`src/rtl/program_mem_arbiter_pkg.sv`:
```
// Shared types for the program-memory arbiter.
// The package is named "common" because other blocks share the arbiter state type.
package common;

    typedef enum logic [1:0] {
        RUN   = 2'd0,
        DRAIN = 2'd1,
        LOAD  = 2'd2,
        FLUSH = 2'd3
    } arbiter_state_type;

endpackage

```
`src/rtl/program_mem_arbiter_loader_checksum.sv`:
```
// Running modulo-2^32 sum of the words accepted during one load session.
// The sum is cleared when a session starts. Between sessions no words are accepted,
// so the sum stays at its final value after done.
module loader_checksum (
    input  logic        clk,
    input  logic        reset_n,
    input  logic        clear_i,
    input  logic        accept_i,
    input  logic [31:0] word_i,
    output logic [31:0] sum_o
);

    logic [31:0] sum_q;
    logic [31:0] sum_d;

    // Next sum: a session start clears the sum; an accepted word adds to it.
    always_comb begin
        sum_d = sum_q;
        if (clear_i) begin
            sum_d = '0;
        end else if (accept_i) begin
            sum_d = sum_q + word_i;
        end
    end

    // Accumulator register; cleared by reset.
    always_ff @(posedge clk) begin
        if (!reset_n) begin
            sum_q <= '0;
        end else begin
            sum_q <= sum_d;
        end
    end

    assign sum_o = sum_q;

endmodule

```
`src/rtl/program_mem_arbiter.sv`:
```
// Program-memory arbiter.
// In normal operation, the fetch stage owns the program memory.
// A load session moves through these states:
//   1. It stalls the CPU for DRAIN_CYCLES cycles.
//   2. It streams load_length words into memory starting at address 0.
//   3. It pulses cpu_flush for one cycle.
//   4. It returns to RUN and pulses done.
// Optional feature: define LOADER_CHECKSUM_EN to compute a sum of the loaded words.
// Without that macro, checksum is tied to 0.
module program_mem_arbiter
    import common::*;
#(
    parameter int ADDR_WIDTH   = 8,
    parameter int DRAIN_CYCLES = 4
) (
    input  logic                  clk,
    input  logic                  reset_n,
    input  logic [ADDR_WIDTH-1:0] fetch_address,
    output logic [31:0]           fetch_data,
    input  logic                  load_start,
    input  logic [ADDR_WIDTH-2:0] load_length,
    input  logic                  load_valid,
    output logic                  load_ready,
    input  logic [31:0]           load_data,
    output logic [ADDR_WIDTH-1:0] mem_address,
    output logic                  mem_write_enable,
    output logic [31:0]           mem_write_data,
    input  logic [31:0]           mem_read_data,
    output logic                  cpu_stall,
    output logic                  cpu_flush,
    output logic                  busy,
    output logic                  done,
    output logic [31:0]           checksum
);

    // Lengths and pointers are one bit wider than a word index.
    // This lets them hold the full count 2^(ADDR_WIDTH-2).
    localparam int LEN_W = ADDR_WIDTH - 1;
    localparam int IDX_W = ADDR_WIDTH - 2;
    localparam logic [LEN_W-1:0] MAX_LEN = LEN_W'(1 << IDX_W);
    localparam logic [LEN_W-1:0] LEN_ONE = LEN_W'(1);
    localparam int DRN_W = (DRAIN_CYCLES > 1) ? $clog2(DRAIN_CYCLES) : 1;
    localparam logic [DRN_W-1:0] DRAIN_LAST = DRN_W'(DRAIN_CYCLES - 1);
    localparam logic [DRN_W-1:0] DRN_ONE = DRN_W'(1);

    arbiter_state_type state_q, state_d;
    logic [LEN_W-1:0]  length_q, length_d;
    logic [LEN_W-1:0]  ptr_q, ptr_d;
    logic [DRN_W-1:0]  drain_q, drain_d;
    logic              done_q, done_d;

    logic start_accept;
    logic word_accept;
    logic last_word;

    function automatic logic [LEN_W-1:0] clamp_length(input logic [LEN_W-1:0] len);
        return (len > MAX_LEN) ? MAX_LEN : len;
    endfunction

    assign start_accept = (state_q == RUN) && load_start && (load_length != '0);
    assign word_accept  = (state_q == LOAD) && load_valid;
    assign last_word    = word_accept && (ptr_q == (length_q - LEN_ONE));

    // State register: reset always returns to RUN, which aborts any session without a flush.
    always_ff @(posedge clk) begin
        if (!reset_n) begin
            state_q <= RUN;
        end else begin
            state_q <= state_d;
        end
    end

    // Next-state logic for the load session sequence.
    always_comb begin
        state_d = state_q;
        case (state_q)
            RUN:     if (start_accept) state_d = DRAIN;
            DRAIN:   if (drain_q == DRAIN_LAST) state_d = LOAD;
            LOAD:    if (last_word) state_d = FLUSH;
            FLUSH:   state_d = RUN;
            default: state_d = RUN;
        endcase
    end

    // Counter and flag next values: latch the length, count the drain cycles, advance the word pointer.
    always_comb begin
        length_d = length_q;
        ptr_d    = ptr_q;
        drain_d  = drain_q;
        done_d   = (state_q == FLUSH);
        case (state_q)
            RUN: begin
                if (start_accept) begin
                    length_d = clamp_length(load_length);
                    ptr_d    = '0;
                    drain_d  = '0;
                end
            end
            DRAIN:   drain_d = drain_q + DRN_ONE;
            LOAD:    if (word_accept) ptr_d = ptr_q + LEN_ONE;
            default: ;
        endcase
    end

    // Counter and flag registers.
    always_ff @(posedge clk) begin
        if (!reset_n) begin
            length_q <= '0;
            ptr_q    <= '0;
            drain_q  <= '0;
            done_q   <= 1'b0;
        end else begin
            length_q <= length_d;
            ptr_q    <= ptr_d;
            drain_q  <= drain_d;
            done_q   <= done_d;
        end
    end

    // Output decode from the state register.
    // Everything is held inactive while reset_n is low, so a reset mid-load cannot write a word.
    always_comb begin
        mem_address      = fetch_address;
        mem_write_enable = 1'b0;
        cpu_stall        = 1'b0;
        cpu_flush        = 1'b0;
        load_ready       = 1'b0;
        busy             = 1'b0;
        if (reset_n) begin
            case (state_q)
                DRAIN: begin
                    cpu_stall = 1'b1;
                    busy      = 1'b1;
                end
                LOAD: begin
                    cpu_stall        = 1'b1;
                    busy             = 1'b1;
                    load_ready       = 1'b1;
                    mem_address      = {ptr_q[IDX_W-1:0], 2'b00};
                    mem_write_enable = load_valid;
                end
                FLUSH: begin
                    cpu_stall = 1'b1;
                    cpu_flush = 1'b1;
                    busy      = 1'b1;
                end
                default: ;
            endcase
        end
    end

    assign mem_write_data = load_data;
    assign fetch_data     = mem_read_data;
    assign done           = done_q;

`ifdef LOADER_CHECKSUM_EN
    loader_checksum u_checksum (
        .clk      (clk),
        .reset_n  (reset_n),
        .clear_i  (start_accept),
        .accept_i (word_accept),
        .word_i   (load_data),
        .sum_o    (checksum)
    );
`else
    assign checksum = '0;
`endif

endmodule
```
`config.mk`:
```
export PLATFORM = ihp-sg13g2
export DESIGN_NAME = program_mem_arbiter
export DESIGN_NICKNAME = d
export VERILOG_FILES = /design/src/rtl/program_mem_arbiter_pkg.sv /design/src/rtl/program_mem_arbiter_loader_checksum.sv /design/src/rtl/program_mem_arbiter.sv
export SDC_FILE = /design/constraint.sdc
export NUM_CORES = 1
export LEC_CHECK = 0
export BUFFER_PORTS_ARGS = -buffer_cell sg13g2_buf_4
export CAP_MARGIN = 20
export CORE_ASPECT_RATIO = 1.5
export CORE_MARGIN = 20
export CORE_UTILIZATION = 41
export CTS_CLUSTER_SIZE = 7
export DETAILED_ROUTE_END_ITERATION = 10
export MAX_ROUTING_LAYER = Metal4
export PLACE_DENSITY = 0.95
export SYNTH_ARGS = -nofsm -noshare
export SYNTH_HDL_FRONTEND = slang
export SYNTH_SLANG_ARGS = --single-unit
export TNS_END_PERCENT = 50
```
`constraint.sdc`:
```
create_clock -name clk -period 3.3 [get_ports clk]
set_clock_uncertainty 0.15 [all_clocks]
set_input_delay 0.66 -clock clk [delete_from_list [all_inputs] [get_ports clk]]
set_output_delay 0.66 -clock clk [all_outputs]
set_load 0.1 [all_outputs]
```
==> impl_metrics.env, run 1 <==
export IMPL_status="finished clean"
export IMPL_cap_violations=0
export IMPL_grt_use_total_pct=6.90
export IMPL_drc=0
export IMPL_postCtsSetupBuffers=0
export IMPL_die_x_um=108
export IMPL_hold_class="register to register"
export IMPL_rsz0062_at_grt="false"
export IMPL_cts_buffers_inserted=5
export IMPL_holdWs_ns=0.166
export IMPL_fmax_mhz=471
export IMPL_cts_resized=0
export IMPL_slew_headroom_pct=92.0
export IMPL_critPathLaunchType="input pin"
export IMPL_post_place_cells=219
export IMPL_startpoint="reset_n"
export IMPL_n_tap_cell=0
export IMPL_dr_total_vias=1123
export IMPL_gp_routability_congestion=0.713
export IMPL_drv_fanout=0
export IMPL_path_class="input pin to primary output"
export IMPL_grt_ovfl_total=0
export IMPL_avgSynthCellArea_sq_um=12.3
export IMPL_cts_tree="built"
export IMPL_ys_warnings_count=1
export IMPL_vias_per_cell=4.99
export IMPL_end_kind="primary output"
export IMPL_report_power_total_mw=0.580
export IMPL_path_common_cell="buf_4"
export IMPL_postRouteAntennaNets=0
export IMPL_grt_pass1_vias=1191
export IMPL_synth_flop_cell="dfrbpq_1"
export IMPL_placed_area_sq_mm=0.00299
export IMPL_netSwitchingFraction_pct=30.1
export IMPL_grt_max_degree=9
export IMPL_slowest_stage="mux2_1"
export IMPL_rr_startpoint="state_q[0]$_SDFFE_PN0P_"
export IMPL_start_util_pct=42.8
export IMPL_slew_violations=0
export IMPL_dpl_hpwl_mm=4.52
export IMPL_worst_pin_slew_ns=0.202
export IMPL_core_sq_mm=0.00665
export IMPL_yosys_cell_types_count=30
export IMPL_rr_endpoint="ptr_q[6]$_SDFFE_PN0P_"
export IMPL_fin_util_pct=46.1
export IMPL_areaGrowthSynthToFinish_pct=7.58
export IMPL_seqPwrFrac_pct=55.6
export IMPL_powerDensity_mw_per_mm2=189
export IMPL_r2r_slack_ns=2.09
export IMPL_clk_pin_slew_ns=0.04
export IMPL_ys_seq_area_share_pct=32.7
export IMPL_finalHoldViolCount=0
export IMPL_crit_path_max_incr_delay_ns=0.17
export IMPL_layout_setup_ws_ns=1.18
export IMPL_row_count=26
export IMPL_cp_required_ns=2.49
export IMPL_drt_first_pass_iters=4
export IMPL_setup_viol=0
export IMPL_clkPwrFrac_pct=19.0
export IMPL_nets=309
export IMPL_dieHeight_um=142
export IMPL_p_int_mw=0.405
export IMPL_worstPathCellList="buf_4 -> nand2_2 -> buf_1 -> mux2_1 -> buf_4"
export IMPL_crit_end="mem_address[7]"
export IMPL_r2r_cells=6
export IMPL_drive_gt1_share_pct=20.9
export IMPL_dpl_worst_slack_ns=1.17
export IMPL_antennaDiodeCount=0
export IMPL_post_route_min_period_ns=2.12
export IMPL_cts_hold_buf=0
export IMPL_path_max_fanout=8
export IMPL_cts_path_max_buffers=2
export IMPL_setup_tns_final_ns=0
export IMPL_finalCritPeriodShare_pct=64.4
export IMPL_syn_area_sq_mm=0.00285
export IMPL_drt_wl_total_mm=5.25
export IMPL_boundaryPins=193
export IMPL_clock_sinks=19
export IMPL_power_switching_mw=0.175
export IMPL_antenna_found_initial=0
export IMPL_die_area_sq_mm=0.0154
export IMPL_wl_per_cell_um=23.3
export IMPL_final_area_sq_mm=0.00306
export IMPL_fin_cells=225
export IMPL_p_leak_nw=238
export IMPL_port_buffer_count=32
export IMPL_arrival_ns=1.31
export IMPL_drt_iter0_drc=31
export IMPL_grt_pass1_wl_mm=7.97
export IMPL_cts_root_buf="buf_4"
export IMPL_ys_ff_latch=19
export IMPL_htreeDepth=2
export IMPL_p_comb_share_pct=25.5
export IMPL_synth_cells=232
export IMPL_clkLatencyLatePin_ns=0.19
export IMPL_ir_worst_vdd_mv=1.96
==> per-layer routing <==
| metal | wire (um) | vias to the layer above | track usage, % |
|---|---|---|---|
| Metal1 | - | 611 | - |
| Metal2 | 2570 | 457 | 11.9 |
| Metal3 | 2330 | 55 | 7.32 |
| Metal4 | 347 | 0 | 1.31 |
| Metal5 | 0 | - | - |
==> logic make-up after synthesis <==
family / share of synthesized area, %
AOI/OAI and AO/OA: 6.81
xor gates and xnor gates: 6.11
buffers and inverters: 26.5
DFF: 32.7
muxes: 5.73
other: 0.510
and+or+nand+nor: 21.7
==> worst min path at each step <==
stage	start	to	slack, ns	cells past startpoint
global placement	drain_q[1]$_SDFFE_PN0P_	drain_q[1]$_SDFFE_PN0P_	0.16	2
CTS	drain_q[1]$_SDFFE_PN0P_	drain_q[1]$_SDFFE_PN0P_	0.17	2
finish	drain_q[1]$_SDFFE_PN0P_	drain_q[1]$_SDFFE_PN0P_	0.17	2
detailed placement	drain_q[1]$_SDFFE_PN0P_	drain_q[1]$_SDFFE_PN0P_	0.16	2
floorplan	drain_q[1]$_SDFFE_PN0P_	drain_q[1]$_SDFFE_PN0P_	0.14	2
global route	length_q[3]$_SDFFE_PN0P_	length_q[3]$_SDFFE_PN0P_	0.20	2
==> power groups by stage <==
| stage | combinational, mW | sequential (mW) | clock [mW] |
|---|---|---|---|
| finish | 0.148 | 0.322 | 0.110 |
| global placement | 0.144 | 0.326 | 0 |
| floorplan | 0.278 | 0.325 | 0 |
| detailed placement | 0.146 | 0.326 | 0 |
| global route | 0.155 | 0.323 | 0.120 |
| CTS | 0.146 | 0.322 | 0.112 |
==> critical path: cells and delay by family <==
family,cells,cell delay [ns]
buffers and inverters,3,0.41
muxes,1,0.17
and+or+nand+nor,1,0.07
==> flip-flops by register name, summed over array words and instances (netlist names) <==
| name | flops |
|---|---|
| length_q | 7 |
| ptr_q | 7 |
| done | 1 |
| state_q | 2 |
| drain_q | 2 |
==> Yosys cell counts, types with 2 or more instances <==
library cell | count | area [sq um]
nand4_1 | 6 | 65.3
o21ai_1 | 6 | 54.4
nor2b_1 | 6 | 54.4
xor2_1 | 4 | 58.1
xnor2_1 | 8 | 116
a22oi_1 | 2 | 21.7
mux2_1 | 9 | 163
or2_1 | 2 | 18.1
nor4_2 | 2 | 43.5
nor2_1 | 11 | 79.8
nand2_1 | 12 | 87.1
nand3_1 | 6 | 54.4
nand2_2 | 3 | 32.7
and2_1 | 4 | 36.3
nor3_1 | 2 | 18.1
nor2_2 | 2 | 21.8
buf_1 | 98 | 711
dfrbpq_1 | 19 | 931
and3_1 | 3 | 38.1
a21oi_1 | 10 | 90.7
inv_1 | 8 | 43.5
==> layout by cell type, fill, tap and decap left out, types with 3 or more instances in the layout <==
master / instances
nand2_2: 3
dfrbpq_1: 19
buf_1: 4
buf_4: 37
o21ai_1: 6
nand3_1: 6
nand2_1: 12
and2_1: 4
xor2_1: 4
xnor2_1: 8
nor2_1: 11
tiehi: 19
inv_1: 9
mux2_1: 9
nor2b_1: 6
tielo: 32
a21oi_1: 10
nand4_1: 6
and3_1: 3
==> area by class of cell <==
cell class	count	area [sq um]
Sequential cell	19	931
Inverter	8	43.5
Clock inverter	1	5.44
Clock buffer	5	72.6
Timing Repair Buffer	36	494
Fill cell	410	3590
Multi-Input combinational cell	105	1150
Tie cell	51	370
Note: power is estimated with default switching activity, not from simulation.
==> inputs of run 2 (changes only) <==
CORE_UTILIZATION = 38   (was 41)
PLACE_DENSITY = 0.92   (was 0.95)
clock period = 2.1 ns   (was 3.3 ns; I/O delays follow)
==> run 2 against run 1 <==
- combinational power increased by 57%
- count of clock-buffer cells in the layout unchanged
- die area increased by 5.3%
- setup slack got worse by 0.86 ns
- final cell count unchanged
- register-to-register slack got worse by 1.2 ns
- core utilization decreased by 3.2 points
- sequential share of layout area about the same
- total power increased by 56%
- wire length decreased by 1.0%
- critical path depth unchanged
- sequential cell count unchanged
- critical path type is now register to primary output
- largest power group unchanged
==> impl_metrics.env, run 2 (synthesis gave the netlist of run 1 again) <==
export IMPL_cts_buffers_inserted=5
export IMPL_report_power_total_mw=0.905
export IMPL_grt_max_degree=9
export IMPL_path_max_fanout=8
export IMPL_metal3_length_mm=2.44
export IMPL_cap_violations=0
export IMPL_wl_metal4_um=280
export IMPL_drive_gt1_share_pct=21.3
export IMPL_largestRegisters="length_q x7, ptr_q x7"
export IMPL_slew_headroom_pct=91.6
export IMPL_antenna_found_initial=0
export IMPL_hold_depth=2
export IMPL_critPathLaunchType="register"
export IMPL_slew_violations=0
export IMPL_finalCritPeriodShare_pct=85.0
export IMPL_cts_root_buf="buf_4"
export IMPL_slowest_stage="dfrbpq_1"
export IMPL_areaGrowthSynthToFinish_pct=7.71
export IMPL_hold_end="drain_q[1]$_SDFFE_PN0P_"
export IMPL_drv_fanout=0
export IMPL_setup_viol=0
export IMPL_status="finished clean"
export IMPL_grt_use_total_pct=6.48
export IMPL_r2r_cells=5
export IMPL_row_count=27
export IMPL_die_area_sq_mm=0.0162
export IMPL_worstPathCellList="nor2b_1 -> nand2_2 -> buf_1 -> mux2_1 -> buf_4"
export IMPL_cts_hold_buf=0
export IMPL_top_layer="Metal4"
export IMPL_rr_startpoint="ptr_q[3]$_SDFFE_PN0P_"
export IMPL_die_x_um=111
export IMPL_powerDensity_mw_per_mm2=295
export IMPL_htreeDepth=2
export IMPL_core_sq_mm=0.00715
export IMPL_nets=309
export IMPL_fin_util_pct=42.9
export IMPL_finalHoldViolCount=0
export IMPL_postRouteAntennaNets=0
export IMPL_gp_routability_congestion=0.687
export IMPL_port_buffer_count=32
export IMPL_grt_ovfl_total=0
export IMPL_drt_iter0_drc=53
export IMPL_crit_path_max_incr_delay_ns=0.24
export IMPL_clkLatencyLatePin_ns=0.18
export IMPL_ir_worst_vdd_mv=3.63
export IMPL_hold_class="register to register"
export IMPL_worst_pin_slew_ns=0.211
export IMPL_dpl_worst_slack_ns=0.457
export IMPL_clk_pin_slew_ns=0.04
export IMPL_arrival_ns=1.22
export IMPL_layout_setup_ws_ns=0.314
export IMPL_setup_tns_final_ns=0
export IMPL_drt_wl_total_mm=5.20
export IMPL_wirelength_metal2_mm=2.47
export IMPL_grt_pass1_vias=1262
export IMPL_rsz0062_at_grt="false"
export IMPL_dr_total_vias=1117
export IMPL_final_common_cell="buf_4"
export IMPL_cts_path_max_buffers=2
export IMPL_p_leak_nw=267
export IMPL_dpl_hpwl_mm=4.54
export IMPL_cp_required_ns=1.53
export IMPL_fmax_mhz=560
export IMPL_r2r_slack_ns=0.89
export IMPL_post_route_min_period_ns=1.79
export IMPL_wl_per_cell_um=23.1
export IMPL_final_area_sq_mm=0.00307
export IMPL_clock_sinks=19
export IMPL_cts_tree="built"
export IMPL_hold_start="drain_q[1]$_SDFFE_PN0P_"
export IMPL_drt_first_pass_iters=4
export IMPL_cts_resized=0
export IMPL_drc=0
export IMPL_boundaryPins=193
export IMPL_start_util_pct=39.8
export IMPL_n_tap_cell=0
export IMPL_post_place_cells=219
export IMPL_dieHeight_um=146
export IMPL_vias_per_cell=4.96
export IMPL_end_kind="primary output"
export IMPL_final_cell_mix="buf_4 (37), tielo (32), dfrbpq_1 (19), tiehi (19), nand2_1 (12)"
export IMPL_antennaDiodeCount=0
export IMPL_grt_pass1_wl_mm=8.04
export IMPL_postCtsSetupBuffers=0
export IMPL_placed_area_sq_mm=0.00299
export IMPL_rr_endpoint="state_q[0]$_SDFFE_PN0P_"
export IMPL_path_class="register to primary output"
export IMPL_holdWs_ns=0.175
export IMPL_fin_cells=225
==> run 2: cell types whose count changed in the layout (fill, tap and decap cells not counted) <==
cell	before	now
nor2_1	11	10
nor2_2	2	3
==> run 2: worst max path at each step <==
stage                     endpoint  cells past startpoint  slack [ns]                     from
detailed placement  mem_address[7]                      5        0.46                  reset_n
finish              mem_address[5]                      5        0.31  state_q[1]$_SDFFE_PN0P_
CTS                 mem_address[7]                      5        0.29  state_q[1]$_SDFFE_PN0P_
global placement    mem_address[5]                      5        0.48                  reset_n
floorplan                cpu_stall                      4        0.15                  reset_n
global route        mem_address[5]                      5        0.21  state_q[1]$_SDFFE_PN0P_
==> run 2: cell type report <==
class                           count  area [sq um]
Fill cell                         450          4080
Multi-Input combinational cell    105          1150
Sequential cell                    19           931
Timing Repair Buffer               36           494
Tie cell                           51           370
Clock buffer                        5          72.6
Inverter                            8          43.5
Clock inverter                      1          5.44
==> run 2: worst max-delay path, delay by kind of cell (launching register included) <==
family / cells / cell delay [ns]
AND/OR/NAND/NOR: 2 / 0.31
multiplexers: 1 / 0.17
flip-flops: 1 / 0.24
buffers and inverters: 2 / 0.32
==> run 2: metal layers <==
metal | track usage (%) | up-vias
Metal4 | 1.12 | 0
Metal2 | 10.3 | 459
Metal5 | - | -
Metal1 | - | 612
Metal3 | 7.65 | 46
==> run 2: report_power, final <==
part           internal [mW]  total (mW)  switching (mW)
clock network         0.0887       0.166          0.0770
logic                 0.0483       0.233           0.184
registers              0.500       0.507         0.00674
==> inputs of run 3 (changes only) <==
ABC_AREA = 1   (was default)
PLACE_DENSITY = 0.91   (was 0.92)
==> run 3 against run 2 <==
- final cell count up 13%
- sequential power about the same
- critical endpoint is now mem_address[6]
- core utilization up 0.40 points
- wire length up 3.5%
- design area up 2.3%
- sequential share of layout area down 0.68 points
- total power up 0.77%
- highest routed layer unchanged
==> impl_metrics.env, run 3 <==
export IMPL_postRouteAntennaNets=0
export IMPL_synth_top_cell_area_share_pct=31.9
export IMPL_yosys_cell_types_count=27
export IMPL_rsz0062_at_grt="false"
export IMPL_crit_end="mem_address[6]"
export IMPL_final_area_sq_mm=0.00314
export IMPL_path_class="register to primary output"
export IMPL_setup_viol=0
export IMPL_final_common_cell="buf_4"
export IMPL_synth_area_top_cells="dfrbpq_1 (32%), buf_1 (24%), nand2_1 (7.0%)"
export IMPL_core_sq_mm=0.00725
export IMPL_holdWs_ns=0.165
export IMPL_cts_path_max_buffers=2
export IMPL_wl_per_cell_um=21.1
export IMPL_cts_root_buf="buf_4"
export IMPL_synth_flop_cell="dfrbpq_1"
export IMPL_drt_wl_total_mm=5.38
export IMPL_path_max_fanout=8
export IMPL_boundaryPins=193
export IMPL_layout_setup_ws_ns=0.193
export IMPL_ys_warnings_count=1
export IMPL_port_buffer_count=32
export IMPL_dpl_worst_slack_ns=0.283
export IMPL_fmax_mhz=524
export IMPL_arrival_ns=1.34
export IMPL_worst_pin_slew_ns=0.243
export IMPL_end_kind="primary output"
export IMPL_startpoint="state_q[1]$_SDFFE_PN0P_"
export IMPL_metal3_length_mm=2.20
export IMPL_n_tap_cell=0
export IMPL_cts_tree="built"
export IMPL_ys_seq_area_share_pct=31.9
export IMPL_antenna_found_initial=0
export IMPL_dieHeight_um=147
export IMPL_grt_pass1_vias=1294
export IMPL_dpl_hpwl_mm=4.74
export IMPL_rr_endpoint="state_q[0]$_SDFFE_PN0P_"
export IMPL_drive_gt1_share_pct=20.8
export IMPL_synth_cells=263
export IMPL_yosys_area_top_type="dfrbpq_1"
export IMPL_finalHoldViolCount=0
export IMPL_ir_worst_vdd_mv=3.90
export IMPL_antennaDiodeCount=0
export IMPL_grtUsagemetal3_pct=6.39
export IMPL_clk_pin_slew_ns=0.04
export IMPL_syn_area_sq_mm=0.00292
export IMPL_ys_ff_latch=19
export IMPL_placed_area_sq_mm=0.00306
export IMPL_nFillCells=454
export IMPL_status="finished clean"
export IMPL_avgSynthCellArea_sq_um=11.1
export IMPL_drc=0
export IMPL_die_area_sq_mm=0.0164
export IMPL_wirelength_metal2_mm=3.01
export IMPL_finalCritPeriodShare_pct=90.8
export IMPL_htreeDepth=2
export IMPL_grt_use_total_pct=6.66
export IMPL_powerDensity_mw_per_mm2=291
export IMPL_vias_per_cell=5.00
export IMPL_start_util_pct=40.3
export IMPL_row_count=27
export IMPL_drv_fanout=0
export IMPL_clock_sinks=19
export IMPL_slew_headroom_pct=90.3
export IMPL_hold_depth=2
export IMPL_drt_first_pass_iters=4
export IMPL_clkLatencyLatePin_ns=0.19
export IMPL_yosysMostFrequentCell="buf_1"
export IMPL_die_x_um=112
export IMPL_cts_resized=0
export IMPL_final_cell_mix="buf_4 (37), tielo (32), nand2_1 (28), dfrbpq_1 (19), tiehi (19)"
export IMPL_nets=339
export IMPL_gp_routability_congestion=0.714
export IMPL_post_route_min_period_ns=1.91
export IMPL_grt_metal2_usage_pct=13.3
export IMPL_grt_max_degree=9
export IMPL_cap_violations=0
export IMPL_busiest_layer="Metal2"
export IMPL_grtUsagemetal4_pct=0.322
export IMPL_cts_hold_buf=0
export IMPL_critPathLaunchType="register"
export IMPL_slew_violations=0
export IMPL_hold_class="register to register"
export IMPL_cp_required_ns=1.53
export IMPL_rr_startpoint="length_q[1]$_SDFFE_PN0P_"
export IMPL_synthTopCellsByCount="buf_1 (98), nand2_1 (28), dfrbpq_1 (19)"
export IMPL_wl_metal4_um=169
export IMPL_largestRegisters="length_q x7, ptr_q x7"
export IMPL_r2r_cells=7
export IMPL_areaGrowthSynthToFinish_pct=7.45
export IMPL_dr_total_vias=1274
export IMPL_p_leak_nw=271
export IMPL_grt_pass1_wl_mm=8.42
export IMPL_postCtsSetupBuffers=0
export IMPL_r2r_slack_ns=0.78
export IMPL_grt_ovfl_total=0
export IMPL_cts_buffers_inserted=5
export IMPL_drt_iter0_drc=69
run 3: cell count changes after synthesis, moves of 5 or more:
cell | before | now
nand2_1 | 12 | 28
inv_1 | 8 | 16
nand3_1 | 6 | 14
mux2_1 | 9 | 2
nor2_1 | 11 | 18
a21oi_1 | 10 | 16
o21ai_1 | 6 | 12
nand4_1 | 6 | 1
run 3: where the power goes:
| part | switching, mW | internal (mW) |
|---|---|---|
| clock network | 0.0784 | 0.0888 |
| registers | 0.00503 | 0.501 |
| logic | 0.193 | 0.0451 |
| total | 0.277 | 0.635 |
run 3: per-layer routing:
metal,share of wire (%),vias to the layer above
Metal1,-,684
Metal2,56,552
Metal3,41,38
Metal4,3.1,0
Metal5,0,-
run 3: critical path, stage by stage (launching register included):
cell and delay [ns]:
dfrbpq_1 0.25, inv_8 0.05, nor2_2 0.11, inv_2 0.09, nor2_2 0.10, buf_1 0.18
buf_1 0.13, a21oi_1 0.08, buf_4 0.15
run 3: worst min path at each step:
stage | startpoint | slack, ns | end
2_1_floorplan | drain_q[1]$_SDFFE_PN0P_ | 0.13 | drain_q[1]$_SDFFE_PN0P_
3_3_place_gp | drain_q[1]$_SDFFE_PN0P_ | 0.14 | drain_q[1]$_SDFFE_PN0P_
3_5_place_dp | length_q[3]$_SDFFE_PN0P_ | 0.16 | length_q[3]$_SDFFE_PN0P_
4_1_cts | length_q[3]$_SDFFE_PN0P_ | 0.17 | length_q[3]$_SDFFE_PN0P_
5_1_grt | length_q[3]$_SDFFE_PN0P_ | 0.18 | length_q[3]$_SDFFE_PN0P_
6_report | drain_q[1]$_SDFFE_PN0P_ | 0.17 | drain_q[1]$_SDFFE_PN0P_
run 3: final cells by class:
| type | instances | area, sq um | share of cell area (%) |
|---|---|---|---|
| Clock buffer | 5 | 72.6 | 2.31 |
| Clock inverter | 1 | 5.44 | 0.173 |
| Inverter | 21 | 134 | 4.28 |
| Multi-Input combinational cell | 121 | 1120 | 35.8 |
| Sequential cell | 19 | 931 | 29.7 |
| Tie cell | 51 | 370 | 11.8 |
| Timing Repair Buffer | 37 | 501 | 16.0 |
run 3: stage by stage:
step	utilization (%)	TNS, ns	total power [mW]	cells
2_1_floorplan	-	-0.450	0.953	312
3_3_place_gp	42.2	0	0.744	249
3_5_place_dp	42.2	0	0.747	249
4_1_cts	43.3	0	0.915	255
5_1_grt	43.3	0	0.945	255
6_report	43.3	0	0.912	255
run 3: kinds of logic (layout without fill, tap and decap cells):
logic type	count (synthesis)	after routing	share of synthesized area, %
AOI/OAI and AO/OA	29	29	9.13
xor gates and xnor gates	6	6	2.98
buffers and inverters	121	64	29.8
DFF	19	19	31.9
muxes	2	2	1.24
other	2	51	0.497
and+or+nand+nor	84	84	24.5
